`config.mk`:
```
export PLATFORM = asap7
export DESIGN_NAME = key_filter_multi_flat
export DESIGN_NICKNAME = d
export VERILOG_FILES = /design/src/rtl/key_filter_pkg.sv /design/src/rtl/key_filter_multi_if.sv /design/src/rtl/key_filter_chan.sv /design/src/rtl/key_filter_multi.sv /design/src/flat_wrapper.sv
export SDC_FILE = /design/constraint.sdc
export NUM_CORES = 1
export LEC_CHECK = 0
export BUFFER_PORTS_ARGS = -buffer_cell BUFx2_ASAP7_75t_R
export CORE_MARGIN = 1
export CORE_UTILIZATION = 53
export CORNER = BC
export CTS_CLUSTER_SIZE = 10
export DETAILED_ROUTE_END_ITERATION = 8
export GPL_TIMING_DRIVEN = 0
export PLACE_DENSITY_LB_ADDON = 0.05
export SYNTH_ARGS = -nofsm -noshare
export SYNTH_HDL_FRONTEND = slang
export SYNTH_SLANG_ARGS = --single-unit
```
`constraint.sdc`:
```
# times in ps, capacitances in fF
create_clock -name sys_clk -period 260 [get_ports sys_clk]
set_clock_uncertainty 10 [all_clocks]
set_input_delay 26 -clock sys_clk [delete_from_list [all_inputs] [get_ports sys_clk]]
set_output_delay 26 -clock sys_clk [all_outputs]
set_load 2 [all_outputs]
```
`src/rtl/key_filter_pkg.sv`:
```
// key_filter_pkg
// Shared constants for the key debouncer family. All timing values are in
// sys_clk cycles at SYS_CLK_HZ.
//   SYS_CLK_HZ        nominal system clock frequency (50 MHz)
//   KEY_CNT_MAX_20MS  debounce length for 20 ms (a change must persist this value + 1 cycles)
//   KEY_LONG_MAX_1S   hold length for a 1 s long press
package key_filter_pkg;

    localparam int SYS_CLK_HZ       = 50_000_000;
    localparam int KEY_CNT_MAX_20MS = 999_999;
    localparam int KEY_LONG_MAX_1S  = 49_999_999;

endpackage

```
`src/rtl/key_filter_multi_if.sv`:
```
// key_filter_multi_if
// Bundles the raw key pins and the debounced key outputs of key_filter_multi.
//   key_in       raw asynchronous key pins (driven by the board / master side)
//   key_state    debounced level per key, 1 = pressed
//   key_press    one-cycle pulse on released->pressed
//   key_release  one-cycle pulse on pressed->released
//   key_long     one-cycle pulse on long press (0 when long press is not built)
// Modports: master = pin driver / result consumer, slave = the debouncer.
interface key_filter_multi_if #(
    parameter int N_KEYS = 4
);

    logic [N_KEYS-1:0] key_in;
    logic [N_KEYS-1:0] key_state;
    logic [N_KEYS-1:0] key_press;
    logic [N_KEYS-1:0] key_release;
    logic [N_KEYS-1:0] key_long;

    modport master (
        output key_in,
        input  key_state, key_press, key_release, key_long
    );

    modport slave (
        input  key_in,
        output key_state, key_press, key_release, key_long
    );

endinterface

```
`src/rtl/key_filter_chan.sv`:
```
// key_filter_chan
// One debounced key channel: 2-flop synchroniser, bidirectional debounce
// counter, stable level and registered press/release pulses. Optional hold
// counter producing a one-shot long-press pulse when LONG_PRESS_EN is defined.
// Ports:
//   sys_clk      system clock
//   sys_rst      synchronous active-high reset
//   key_pin      raw asynchronous key pin
//   key_state    debounced level, 1 = pressed
//   key_press    one-cycle pulse, high the cycle key_state first shows 1
//   key_release  one-cycle pulse, high the cycle key_state first shows 0
//   key_long     one-cycle pulse after LONG_MAX cycles of stable press
// Build option: LONG_PRESS_EN (undefined -> key_long tied to 0).
module key_filter_chan
    import key_filter_pkg::*;
#(
    parameter int CNT_MAX        = KEY_CNT_MAX_20MS,
    parameter bit KEY_ACTIVE_LOW = 1'b1,
    parameter int LONG_MAX       = KEY_LONG_MAX_1S
) (
    input  logic sys_clk,
    input  logic sys_rst,
    input  logic key_pin,
    output logic key_state,
    output logic key_press,
    output logic key_release,
    output logic key_long
);

    localparam int CNT_W = (CNT_MAX > 0) ? $clog2(CNT_MAX + 1) : 1;
    localparam logic [CNT_W-1:0] CNT_LAST = CNT_W'(CNT_MAX);

    logic             sync1_reg, sync2_reg;
    logic             raw_act;
    logic [CNT_W-1:0] cnt_reg, cnt_next;
    logic             state_reg, state_next;
    logic             press_reg, press_next;
    logic             release_reg, release_next;

    // Normalise pin polarity so 1 always means "pressed".
    assign raw_act = sync2_reg ^ KEY_ACTIVE_LOW;

    // Counter runs only while the synchronised level disagrees with the
    // stable state; any agreement (bounce) restarts it from zero.
    always_comb begin
        cnt_next     = '0;
        state_next   = state_reg;
        press_next   = 1'b0;
        release_next = 1'b0;
        if (raw_act != state_reg) begin
            if (cnt_reg == CNT_LAST) begin
                state_next   = raw_act;
                press_next   = raw_act;
                release_next = ~raw_act;
            end else begin
                cnt_next = cnt_reg + 1'b1;
            end
        end
    end

    always_ff @(posedge sys_clk) begin
        if (sys_rst) begin
            // Synchroniser starts at the released pin level, so a key held
            // through reset is seen as a fresh press.
            sync1_reg   <= KEY_ACTIVE_LOW;
            sync2_reg   <= KEY_ACTIVE_LOW;
            cnt_reg     <= '0;
            state_reg   <= 1'b0;
            press_reg   <= 1'b0;
            release_reg <= 1'b0;
        end else begin
            sync1_reg   <= key_pin;
            sync2_reg   <= sync1_reg;
            cnt_reg     <= cnt_next;
            state_reg   <= state_next;
            press_reg   <= press_next;
            release_reg <= release_next;
        end
    end

    assign key_state   = state_reg;
    assign key_press   = press_reg;
    assign key_release = release_reg;

`ifdef LONG_PRESS_EN
    localparam int LONG_W = (LONG_MAX > 0) ? $clog2(LONG_MAX + 1) : 1;
    localparam logic [LONG_W-1:0] LONG_LAST = LONG_W'(LONG_MAX);
    localparam logic [LONG_W-1:0] LONG_ARM  = LONG_W'(LONG_MAX - 1);

    logic [LONG_W-1:0] hold_reg, hold_next;
    logic              long_reg, long_next;

    // Hold counter saturates at LONG_LAST, so the ARM->LAST step happens
    // only once per press and the pulse cannot repeat.
    always_comb begin
        hold_next = '0;
        long_next = 1'b0;
        if (state_reg) begin
            hold_next = (hold_reg == LONG_LAST) ? hold_reg : hold_reg + 1'b1;
            long_next = (hold_reg == LONG_ARM);
        end
    end

    always_ff @(posedge sys_clk) begin
        if (sys_rst) begin
            hold_reg <= '0;
            long_reg <= 1'b0;
        end else begin
            hold_reg <= hold_next;
            long_reg <= long_next;
        end
    end

    assign key_long = long_reg;
`else
    logic long_unused;
    assign long_unused = (LONG_MAX != 0);
    assign key_long    = 1'b0;
`endif

endmodule

```
`src/rtl/key_filter_multi.sv`:
```
// key_filter_multi
// Multi-channel push-button debouncer: N_KEYS fully independent channels,
// each synchronised, debounced in both directions, with press/release pulses
// and an optional long-press pulse.
// Ports:
//   sys_clk   system clock (single domain)
//   sys_rst   synchronous active-high reset
//   keys      key_filter_multi_if.slave: key_in in, key_state/key_press/
//             key_release/key_long out (N_KEYS bits each)
// Build option: LONG_PRESS_EN enables key_long; otherwise key_long is 0.
module key_filter_multi
    import key_filter_pkg::*;
#(
    parameter int N_KEYS         = 4,
    parameter int CNT_MAX        = KEY_CNT_MAX_20MS,
    parameter bit KEY_ACTIVE_LOW = 1'b1,
    parameter int LONG_MAX       = KEY_LONG_MAX_1S
) (
    input logic              sys_clk,
    input logic              sys_rst,
    key_filter_multi_if.slave keys
);

    logic [N_KEYS-1:0] state_vec;
    logic [N_KEYS-1:0] press_vec;
    logic [N_KEYS-1:0] release_vec;
    logic [N_KEYS-1:0] long_vec;

    generate
        for (genvar gi = 0; gi < N_KEYS; gi++) begin : g_chan
            key_filter_chan #(
                .CNT_MAX        (CNT_MAX),
                .KEY_ACTIVE_LOW (KEY_ACTIVE_LOW),
                .LONG_MAX       (LONG_MAX)
            ) u_chan (
                .sys_clk     (sys_clk),
                .sys_rst     (sys_rst),
                .key_pin     (keys.key_in[gi]),
                .key_state   (state_vec[gi]),
                .key_press   (press_vec[gi]),
                .key_release (release_vec[gi]),
                .key_long    (long_vec[gi])
            );
        end
    endgenerate

    assign keys.key_state   = state_vec;
    assign keys.key_press   = press_vec;
    assign keys.key_release = release_vec;
    assign keys.key_long    = long_vec;

endmodule

```
`src/flat_wrapper.sv`:
```
// flat-port wrapper written by rule: the top's interface ports become plain ports
module key_filter_multi_flat import key_filter_pkg::*;
#(
    parameter int N_KEYS         = 4,
    parameter int CNT_MAX        = KEY_CNT_MAX_20MS,
    parameter bit KEY_ACTIVE_LOW = 1'b1,
    parameter int LONG_MAX       = KEY_LONG_MAX_1S
)
  (sys_clk, sys_rst, keys_key_in, keys_key_state, keys_key_press, keys_key_release, keys_key_long);
  key_filter_multi_if #(.N_KEYS(N_KEYS)) keys_i ();
  input logic sys_clk;
  input logic sys_rst;
  input wire logic [$bits(keys_i.key_in)-1:0] keys_key_in;
  output wire logic [$bits(keys_i.key_state)-1:0] keys_key_state;
  output wire logic [$bits(keys_i.key_press)-1:0] keys_key_press;
  output wire logic [$bits(keys_i.key_release)-1:0] keys_key_release;
  output wire logic [$bits(keys_i.key_long)-1:0] keys_key_long;
  assign keys_i.key_in = keys_key_in;
  assign keys_key_state = keys_i.key_state;
  assign keys_key_press = keys_i.key_press;
  assign keys_key_release = keys_i.key_release;
  assign keys_key_long = keys_i.key_long;
  key_filter_multi #(.N_KEYS(N_KEYS), .CNT_MAX(CNT_MAX), .KEY_ACTIVE_LOW(KEY_ACTIVE_LOW), .LONG_MAX(LONG_MAX)) u_core (.sys_clk(sys_clk), .sys_rst(sys_rst), .keys(keys_i));
endmodule
```
# Yosys cells after proc, flatten, opt, wreduce, memory -nomap -nowiden
# Index checks and enable logic that the tools add are counted.
# totals
regBits	100
inputBits	6
output_inout_bits	16
elab_cells	60
# classes
add_sub_neg	4
n_eq_ne	8
n_bitwise	12
reduce_logical	12
# ops
op	count
20-bit by 1-bit adder with 20-bit output, second input constant	4
20-bit == test, second input constant	4
3-bit OR reduction	8
1-bit NOT	12
2-bit AND reduction	4
1-bit inequality test	4

# Logic depth before layout (Yosys ltp)
# Gate-level depths: netlist (run 1).
# logic_depth
word_depth	4
mapped_depth	7
mapped_depth_nobuf	5

# Hierarchy
# From an unflattened synthesis (run 1), not the netlist that was laid out.
# hier_totals
hier_cells	488
area_unflattened_um2	68.176
# by_module_without_submodules
mod	instances	cells_each	area_per_inst_um2
key_filter_chan	4	122	17.044

# Least setup slack after synthesis (run 1)
# OpenSTA, ideal clock, no wires.
# synth_timing
path_kind	register to register
start	reg u_core.g_chan[2].u_chan.cnt_reg[0]
end	reg u_core.g_chan[2].u_chan.cnt_reg[17]
setup_time_ps	14.9
t_arrival_ps	212.8
required_time_ps	235.1
slack_ps	22.3
stages_incl_launch_ff	6
synth_period_minus_slack_ps	237.7
path_cell_list	DFFHQNx1 -> OR5x2 -> OR4x2 -> OR5x1 -> XOR2x2 -> AND2x4
# synth_between
elab_chain_len	2
word_cells_on_any_way	3
classes_between	1 x add/sub; 1 x eq/ne; 1 x reduce/logical
# synth_rtl
item	line_no	source
from (decl)	key_filter_chan.sv:35	logic [CNT_W-1:0] cnt_reg, cnt_next;
from (signal assigned)	key_filter_chan.sv:74	cnt_reg <= cnt_next;
branches (longest 2 deep; another with 20-bit by 1-bit adder with 20-bit output)	-	
# Parallel ways; which one is timed is not known.
# A chain may end at the register's enable or synchronous reset.

# Worst setup path in the final report (run 1)
# Ends and elaborated chain as after synthesis.

==> results of run 1 <==
==> what timing repair did <==
item,4_1_cts,5_1_grt
hold buffers,13,0
setup buffers,0,0
endpoints found under the hold margin,8,0
==> layout make-up <==
cell class                      instances  area, um^2
Buffer                                 25        1.97
Inverter                               38        1.66
Sequential cell                       100        29.2
Tap cell                               78        2.27
Clock buffer                           14        1.81
Multi-Input combinational cell        293        29.5
Fill cell                             618        45.0
Clock inverter                          2       0.146
Timing Repair Buffer                   29        2.11
Tie cell                                4       0.175
==> cell usage in the layout, fill, tap and decap left out, types with 2 or more instances in the layout <==
| cell | n |
|---|---|
| OR5x1 | 8 |
| OR3x4 | 2 |
| NAND2x1 | 50 |
| AND3x1 | 63 |
| AND2x2 | 25 |
| OA21x2 | 5 |
| NOR2x1 | 5 |
| BUFx2 | 49 |
| OR2x2 | 17 |
| OA211x2 | 7 |
| AND4x1 | 5 |
| NOR3x1 | 3 |
| OR2x4 | 2 |
| BUFx12 | 3 |
| BUFx3 | 5 |
| TIELOx1 | 4 |
| INVx1 | 38 |
| OR3x2 | 2 |
| DFFHQNx1 | 100 |
| OR3x1 | 29 |
| AND5x1 | 3 |
| BUFx4 | 9 |
| XOR2x2 | 16 |
| OAI21x1 | 16 |
| INVx3 | 2 |
| OR4x1 | 17 |
| XNOR2x2 | 7 |
| OR4x2 | 6 |
==> through the flow <==
| stage | std cells | hold slack, ps | power [W] |
|---|---|---|---|
| 2_1_floorplan | 460 | 20.4 | 0.000619 |
| 3_3_place_gp | 554 | 20.6 | 0.000622 |
| 3_5_place_dp | 554 | 20.6 | 0.000623 |
| 4_1_cts | 583 | 8.32 | 0.000978 |
| 5_1_grt | 583 | 9.78 | 0.000995 |
| 6_report | 583 | 11.2 | 0.000971 |
==> cells by family (layout without fill, tap and decap cells) <==
logic type	after synthesis	in the layout	synth area share (%)
buffers and inverters	63	108	5.83
AO/OA/AOI/OAI	29	29	5.27
flip-flops	100	100	46.8
AND/OR/NAND/NOR	240	240	35.8
XOR/XNOR	24	24	6.20
other	1	4	0.0702
==> how the worst max path moves through the flow <==
stage | start | endpoint | slack [ps]
after global placement | u_core.g_chan[2].u_chan.cnt_reg[0] | u_core.g_chan[2].u_chan.cnt_reg[17] | 12
after global routing | u_core.g_chan[2].u_chan.cnt_reg[0] | u_core.g_chan[2].u_chan.cnt_reg[17] | 9
after CTS | u_core.g_chan[2].u_chan.cnt_reg[0] | u_core.g_chan[2].u_chan.cnt_reg[17] | 15
after detailed placement | u_core.g_chan[2].u_chan.cnt_reg[0] | u_core.g_chan[2].u_chan.cnt_reg[17] | 13
final | u_core.g_chan[2].u_chan.cnt_reg[0] | u_core.g_chan[2].u_chan.cnt_reg[17] | 14
after floorplan | u_core.g_chan[2].u_chan.cnt_reg[0] | u_core.g_chan[2].u_chan.cnt_reg[17] | 22
==> critical path, delay by kind of cell, from the launching register on <==
family                    cells  cell delay (ps)
xor gates and xnor gates      1               29
and+or+nand+nor               4              147
DFF                           1               51
==> power by group through the flow <==
stage / combinational (W) / clock [W] / sequential (W)
6_report: 0.0000225 / 0.000368 / 0.000580
5_1_grt: 0.0000238 / 0.000391 / 0.000580
4_1_cts: 0.0000227 / 0.000375 / 0.000581
3_3_place_gp: 0.0000183 / 0 / 0.000604
3_5_place_dp: 0.0000185 / 0 / 0.000604
2_1_floorplan: 0.0000154 / 0 / 0.000604
==> layer usage <==
metal	GRT usage, %	vias to the layer above
M5	1.70	0
M3	14.0	74
M4	3.33	16
M6	0	0
M1	-	1618
M2	14.7	1980
M7	0	-
==> key figures, run 1 <==
Worst setup path
  • Critical Path AT: 278 ps
  • Crit-path max FO: 8
  • RR Endpoint: u_core.g_chan[2].u_chan.cnt_reg[17]
  • Worst setup EP type: flop
  • CP max stage cell: DFFHQNx1
  • CP cell instances: OR5x2 -> OR4x2 -> OR5x1 -> XOR2x2 -> AND2x4
  • Max incr delay on CP: 51 ps
  • Critical path class: reg -> reg
  • Reg-to-Reg Start: u_core.g_chan[2].u_chan.cnt_reg[0]
  • FF-to-FF setup slack: 14 ps
  • Critical Path Start Type: flop
  • Reg2Reg Depth: 5
  • Critical Path RT: 292 ps

STA
  • Pins over their slew limit: 0
  • RSZ-0062 raised after global routing: no
  • # setup viols final: 0
  • Final hold violation count: 0
  • Crit share post-route: 94.6%
  • Setup TNS: 0 ps
  • Relative slew margins: 84.9%
  • Peak Freq: 4070 MHz
  • Setup WS post-layout: 14.1 ps
  • Tmin final: 246 ps
  • Worst slew pin tran: 48.5 ps

Floorplanning
  • Die H: 12.8 um
  • Core Region: 114 um^2
  • Die Span X: 12.8 um
  • Die area: 165 um^2
  • Top Ports: 22
  • Starting Density: 54.8%
  • Num rows: 39

Routing
  • DR WL M4: 47 um
  • Total number of vias: 3688
  • Routed vias/inst: 6.33
  • Post-route M2 wirelength: 362 um
  • Wire length per cell: 1.46 um
  • Final ANT Viol Nets: 0
  • DRT iter0 DRCs: 84
  • Uppermost routed layer: M5
  • Drt pass-1 iters: 4
  • Routed wire length: 851 um
  • DR DRC count: 0
  • M3 WL: 426 um

Clocking
  • Clock slew seen by the registers of the worst setup and hold paths: 20 ps
  • PostCTS Resize Cnt: 0
  • Worst-skew pair later-pin latency: 49 ps
  • CTS H-tree lvls: 3
  • Root buffer cell: BUFx4
  • Clock tree buffer depth: 2
  • Clock sinks: 100
  • CTS buffer count: 9
  • CTS tree: done

Finish
  • Max reg flops: 80
  • Fin nets: 506
  • Core Util, Final: 60.5%
  • Area Overhead vs Synth: 10.4%
  • Final instance area: 68.8 um^2
  • Share of cells above drive strength 1: 32.1%
  • Diodes inserted: 0

Placed design
  • Hpwl dp: 610 um
  • Pre-CTS setup slack: 12.5 ps
  • Buffers on Ports: 16
  • Placer Congestion: 0.483
  • Post-DP Area: 65.9 um^2

Worst hold path
  • WHS Path Cells: 4
  • HP Class: in -> reg
  • HP Start: sys_rst
  • WHS Endpoint: u_core.g_chan[0].u_chan.cnt_reg[3]

Power and ir drop
  • Leak Pwr: 42.8 nW
  • Sw Ratio: 20.9%
  • Comb pwr share: 2.3%
  • Clk network pwr share: 37.9%
  • Worst VDD drop: 5.93 mV
  • Pwr dens: 14100 mW/mm^2
  • Net Sw Power: 0.000203 W
  • Flop pwr share: 59.8%
  • Int Pwr: 0.000768 W

Synthesis
  • Most frequent cells after synthesis: 100 x DFFHQNx1, 63 x AND3x1, 50 x NAND2x1
  • Mapped Cells: 457
  • Synth Flop Type: DFFHQNx1
  • Sequential-to-total area share from yosys stat: 46.8%
  • Flops & latches, synth: 100
  • Synth warn: 1
  • Count leader, synth: DFFHQNx1
  • Netlist cell types: 31
  • Top-area cell type share of the netlist area: 46.8%
  • Syn Area/Cell: 0.136 um^2
  • Ranking of synthesized cells by area: DFFHQNx1 47%, AND3x1 8.8%, NAND2x1 7.0%
  • Largest area contributor in the netlist: DFFHQNx1
  • Asr flop ratio synth: 0%
  • Synthesized area: 62.3 um^2

Run status
  • Outcome: complete, no violations

Global route
  • Largest net degree at the start of global routing: 16
  • GR Util All Layers: 6.89%
  • First-pass GRT wire length: 1520 um
  • Number of global-route vias before repair: 3650
  • GR Overflow Total: 0

Job
  • Max_cap viols: 0
Power figures use the tool's default switching activity.
==> run 2: changes to the inputs <==
- CTS_BUF_LIST: unset -> BUFx8_ASAP7_75t_R
- clock period: 260 -> 240 ps (I/O delays scaled with it)
==> run 2 against run 1 <==
  * Critical endpoint is now u_core.g_chan[3].u_chan.cnt_reg[17]
  * Combinational power rose by 13%
  * Setup slack got worse by 10 ps
  * Via count grew 1.5%
==> key figures, run 2 (synthesized netlist as in run 1, its figures left out) <==
Clocking
  • CTS tree: done
  • Clock sinks: 100
  • Worst-skew pair later-pin latency: 43 ps
  • Clock tree buffer depth: 2
  • CTS buffer count: 9
  • Root buffer cell: BUFx8
  • Clock slew seen by the registers of the worst setup and hold paths: 14 ps
  • CTS H-tree lvls: 3

Floorplanning
  • Die Span X: 12.8 um
  • Top Ports: 22
  • Die area: 165 um^2
  • Num rows: 39
  • Starting Density: 54.8%
  • Die H: 12.8 um
  • Core Region: 114 um^2

Worst setup path
  • CP Launch Point: u_core.g_chan[3].u_chan.cnt_reg[0]
  • FF-to-FF setup slack: 4 ps
  • Critical path class: reg -> reg
  • Max incr delay on CP: 49 ps
  • Critical Path AT: 260 ps
  • Critical Path Start Type: flop
  • Crit-path most repeated cell: OR4x1
  • Reg2Reg Depth: 6
  • CP cell instances: OR4x2 -> OR4x1 -> BUFx3 -> OR4x1 -> XOR2x2 -> AND2x2
  • Crit-path max FO: 9
  • Worst setup EP type: flop
  • Reg-to-Reg Start: u_core.g_chan[3].u_chan.cnt_reg[0]
  • Crit path max-delay family: simple AND/OR/NAND/NOR gates
  • Levels on crit path: 6
  • Buffers plus inverters on the worst setup path: 1
  • Critical Path RT: 264 ps
  • RR Endpoint: u_core.g_chan[3].u_chan.cnt_reg[17]
  • Critical Path End: u_core.g_chan[3].u_chan.cnt_reg[17]
  • CP max stage cell: DFFHQNx2

Power and ir drop
  • Pwr dens: 15300 mW/mm^2
  • Total power: 0.00107 W
  • Worst VDD drop: 7.40 mV
  • Leak Pwr: 44.4 nW

Routing
  • DRT iter0 DRCs: 51
  • DR DRC count: 0
  • Final ANT Viol Nets: 0
  • Total number of vias: 3743
  • Drt pass-1 iters: 3
  • Routed wire length: 865 um
  • Wire length per cell: 1.46 um
  • Routed vias/inst: 6.33

Finish
  • Max reg flops: 80
  • Most frequent cells in the layout: 98 x DFFHQNx1, 63 x AND3x1, 50 x NAND2x1
  • Area Overhead vs Synth: 12.1%
  • Diodes inserted: 0
  • Non-Filler Instances: 591
  • Core Util, Final: 61.4%
  • Share of cells above drive strength 1: 33.5%
  • Commonest non-fill, non-tap cell in the layout: DFFHQNx1
  • Fin nets: 514

Job
  • Max_cap viols: 0

Worst hold path
  • HP Start: sys_rst
  • HP Class: in -> reg

Global route
  • GR Util All Layers: 7.01%
  • Number of global-route vias before repair: 3715
  • GR Overflow Total: 0
  • First-pass GRT wire length: 1540 um
  • Largest net degree at the start of global routing: 16

Placed design
  • Hpwl dp: 610 um
  • Pre-CTS setup slack: -7.50 ps
  • Placed Cells: 554
  • Placer Congestion: 0.483
  • Buffers on Ports: 16

STA
  • Tmin final: 236 ps
  • Hold WS: 6.87 ps
  • # setup viols final: 0
  • Setup WS post-layout: 3.86 ps
  • Relative slew margins: 87.0%
  • Pins over their slew limit: 0
  • Worst slew pin tran: 41.6 ps
  • Final hold violation count: 0
  • Crit share post-route: 98.4%
  • Peak Freq: 4230 MHz

Run status
  • Outcome: complete, no violations
[run 2: tightest hold or removal path, delay by kind of cell]
kind / cells / cell delay, ps
buf+inv: 1 / 17
simple gates: 2 / 29
[run 2: per-stage QoR]
stage / TNS, ps / area, um^2
2_1_floorplan: 0 / 62.4
3_3_place_gp: -7.68 / 65.9
3_5_place_dp: -8.61 / 65.9
4_1_cts: 0 / 69.1
5_1_grt: -0.169 / 69.8
6_report: 0 / 69.8
[run 2: power breakdown]
group | internal [W] | total [W] | switching (W)
sequential | 0.000630 | 0.000634 | 0.00000304
combinational | 0.0000134 | 0.0000254 | 0.0000119
clock | 0.000197 | 0.000410 | 0.000213
[run 2: per-layer routing]
metal | wire length (um) | vias to the layer above | part of all wire (%) | global-route usage, %
M1 | - | 1633 | - | -
M2 | 365 | 2016 | 42 | 14.6
M3 | 434 | 71 | 50 | 14.3
M4 | 44 | 23 | 5.1 | 2.90
M5 | 21 | 0 | 2.4 | 2.45
M6 | 0 | 0 | 0 | 0
M7 | 0 | - | 0 | 0
[run 2: repair_timing]
item | CTS | global route
setup buffers | 2 | 7
endpoints found under the setup margin | 1 | 10
resized for setup | 1 | 2
hold buffers | 12 | 0
endpoints found under the hold margin | 4 | 0
pin swaps | 3 | 3
[run 2: cell type report]
cell class	instances	area [um^2]
Tie cell	4	0.175
Tap cell	78	2.27
Clock inverter	6	0.365
Sequential cell	100	29.2
Fill cell	605	43.9
Clock buffer	10	1.75
Buffer	25	1.97
Multi-Input combinational cell	293	29.6
Timing Repair Buffer	37	2.83
Inverter	38	1.66
[run 2: worst min path at each step]
stage                                          to  slack [ps]  depth (start not counted)
5_1_grt         u_core.g_chan[0].u_chan.sync1_reg           6                          3
2_1_floorplan   u_core.g_chan[0].u_chan.sync1_reg          19                          1
6_report       u_core.g_chan[0].u_chan.cnt_reg[8]           7                          3
4_1_cts        u_core.g_chan[0].u_chan.cnt_reg[4]           5                          3
3_3_place_gp    u_core.g_chan[1].u_chan.sync2_reg          21                          1
3_5_place_dp    u_core.g_chan[1].u_chan.sync2_reg          21                          1
==> run 3: changes to the inputs <==
- CTS_BUF_LIST: BUFx8_ASAP7_75t_R -> BUFx4_ASAP7_75t_R BUFx8_ASAP7_75t_R BUFx16f_ASAP7_75t_R
==> run 3 against run 2 <==
  * Utilization shrank 0.29 points
  * Final cell count up 0.68%
  * Clock power is 19% lower
  * Via count is 1.0% higher
  * Routed wire length rose by 1.5%
  * Global-route usage is essentially flat
  * Hold slack better by 2.9 ps
  * Sequential share of layout area increased by 0.20 points
  * Largest power group unchanged
==> key figures, run 3 (synthesized netlist as in run 1, its figures left out) <==
Worst hold path
  • HP Class: in -> reg
  • WHS Path Cells: 4
  • HP Start: sys_rst

Global route
  • GR Util All Layers: 7.03%
  • Number of global-route vias before repair: 3722
  • GR Overflow Total: 0
  • First-pass GRT wire length: 1550 um
  • Largest net degree at the start of global routing: 16

STA
  • Final hold violation count: 0
  • Peak Freq: 4300 MHz
  • # setup viols final: 0
  • Pins over their slew limit: 0
  • Setup TNS: 0 ps
  • Tmin final: 233 ps
  • Setup WS post-layout: 7.19 ps
  • Worst slew pin tran: 49.2 ps
  • RSZ-0062 raised after global routing: no
  • Crit share post-route: 97.0%
  • Hold WS: 9.74 ps
  • Relative slew margins: 84.6%

Worst setup path
  • Reg-to-Reg Start: u_core.g_chan[1].u_chan.cnt_reg[0]
  • CP Launch Point: u_core.g_chan[1].u_chan.cnt_reg[0]
  • Critical Path RT: 273 ps
  • Critical Path Start Type: flop
  • Reg2Reg Depth: 5
  • Crit-path max FO: 6
  • Critical Path AT: 266 ps
  • Worst setup EP type: flop
  • Critical path class: reg -> reg

Clocking
  • Root buffer cell: BUFx4
  • Clock slew seen by the registers of the worst setup and hold paths: 20 ps
  • CTS H-tree lvls: 3
  • CTS buffer count: 9
  • Worst-skew pair later-pin latency: 49 ps
  • CTS tree: done
  • Clock tree buffer depth: 2
  • Clock sinks: 100

Floorplanning
  • Core Region: 114 um^2
  • Top Ports: 22
  • Die Span X: 12.8 um
  • Die H: 12.8 um
  • Num rows: 39
  • Die area: 165 um^2
  • Starting Density: 54.8%

Finish
  • Most frequent cells in the layout: 98 x DFFHQNx1, 63 x AND3x1, 50 x NAND2x1
  • Max reg flops: 80
  • Area Overhead vs Synth: 11.5%
  • Fin nets: 518
  • Flip-flop and latch area: 29.2 um^2
  • Final instance area: 69.5 um^2
  • Area occupied by multi-input gates: 29.5 um^2
  • Share of cells above drive strength 1: 34.0%
  • Commonest non-fill, non-tap cell in the layout: DFFHQNx1
  • Fill cells: 617
  • Core Util, Final: 61.1%
  • Diodes inserted: 0

Run status
  • Outcome: complete, no violations

Placed design
  • Post-DP Area: 65.9 um^2
  • Pre-CTS setup slack: -7.50 ps
  • Hpwl dp: 610 um
  • Placer Congestion: 0.483
  • Buffers on Ports: 16

Routing
  • Routed wire length: 878 um
  • Post-route M2 wirelength: 370 um
  • DR DRC count: 0
  • Drt pass-1 iters: 3
  • Wire length per cell: 1.48 um
  • Total number of vias: 3781
  • M3 WL: 443 um
  • DR WL M4: 47 um
  • Final ANT Viol Nets: 0
  • DRT iter0 DRCs: 54
  • Routed vias/inst: 6.35

Power and ir drop
  • Worst VDD drop: 6.42 mV
  • Pwr dens: 14200 mW/mm^2
  • Leak Pwr: 44.4 nW

Job
  • Max_cap viols: 0
## run 3: cell type report
class / instances / share of cell area [%]
tie cells: 4 / 0.252
plain buffers: 25 / 2.83
inverters: 38 / 2.39
flip-flops and latches: 100 / 42.0
repair buffers: 41 / 4.64
clock inverters: 5 / 0.462
well taps: 78 / 3.27
clock buffers: 11 / 1.72
multi-input cells: 293 / 42.4
## run 3: per-stage QoR
| step | power (W) | std cells |
|---|---|---|
| after floorplan | 0.000671 | 460 |
| after global placement | 0.000674 | 554 |
| after detailed placement | 0.000675 | 554 |
| after CTS | 0.000993 | 586 |
| after global routing | 0.00101 | 595 |
| final | 0.000986 | 595 |
## run 3: final timing paths
path / end / slack, ps
worst max-delay path: u_core.g_chan[1].u_chan.cnt_reg[19] / 7
worst min-delay path: u_core.g_chan[0].u_chan.cnt_reg[3] / 10
worst max register to register: u_core.g_chan[1].u_chan.cnt_reg[19] / 7
worst min register to register: u_core.g_chan[0].u_chan.sync2_reg / 19
## run 3: worst max-delay path: stages (launching register included)
cell and delay (ps):
DFFHQNx1 53, OR4x1 41, OR4x1 42, OR5x1 40
XOR2x2 26, AND2x2 14
## run 3: layer usage
metal | GRT usage (%) | share of wire [%] | vias to the layer above
M1 | - | - | 1642
M2 | 14.6 | 42 | 2030
M3 | 14.5 | 50 | 87
M4 | 3.12 | 5.4 | 22
M5 | 2.02 | 1.9 | 0
M6 | 0 | 0 | 0
M7 | 0 | 0 | -
## run 3: power by group
part | switching (W) | leakage (nW) | internal, W
logic | 0.0000120 | 26.9 | 0.0000137
clock network | 0.000205 | 1.11 | 0.000127
registers | 0.00000285 | 16.4 | 0.000626
## run 3: what timing repair did
| action | in CTS | in global routing |
|---|---|---|
| setup buffers | 3 | 9 |
| pin swaps | 0 | 4 |
| hold buffers | 13 | 0 |
| resized for setup | 1 | 1 |
| endpoints found under the setup margin | 1 | 8 |
| hold endpoints to repair | 9 | 0 |
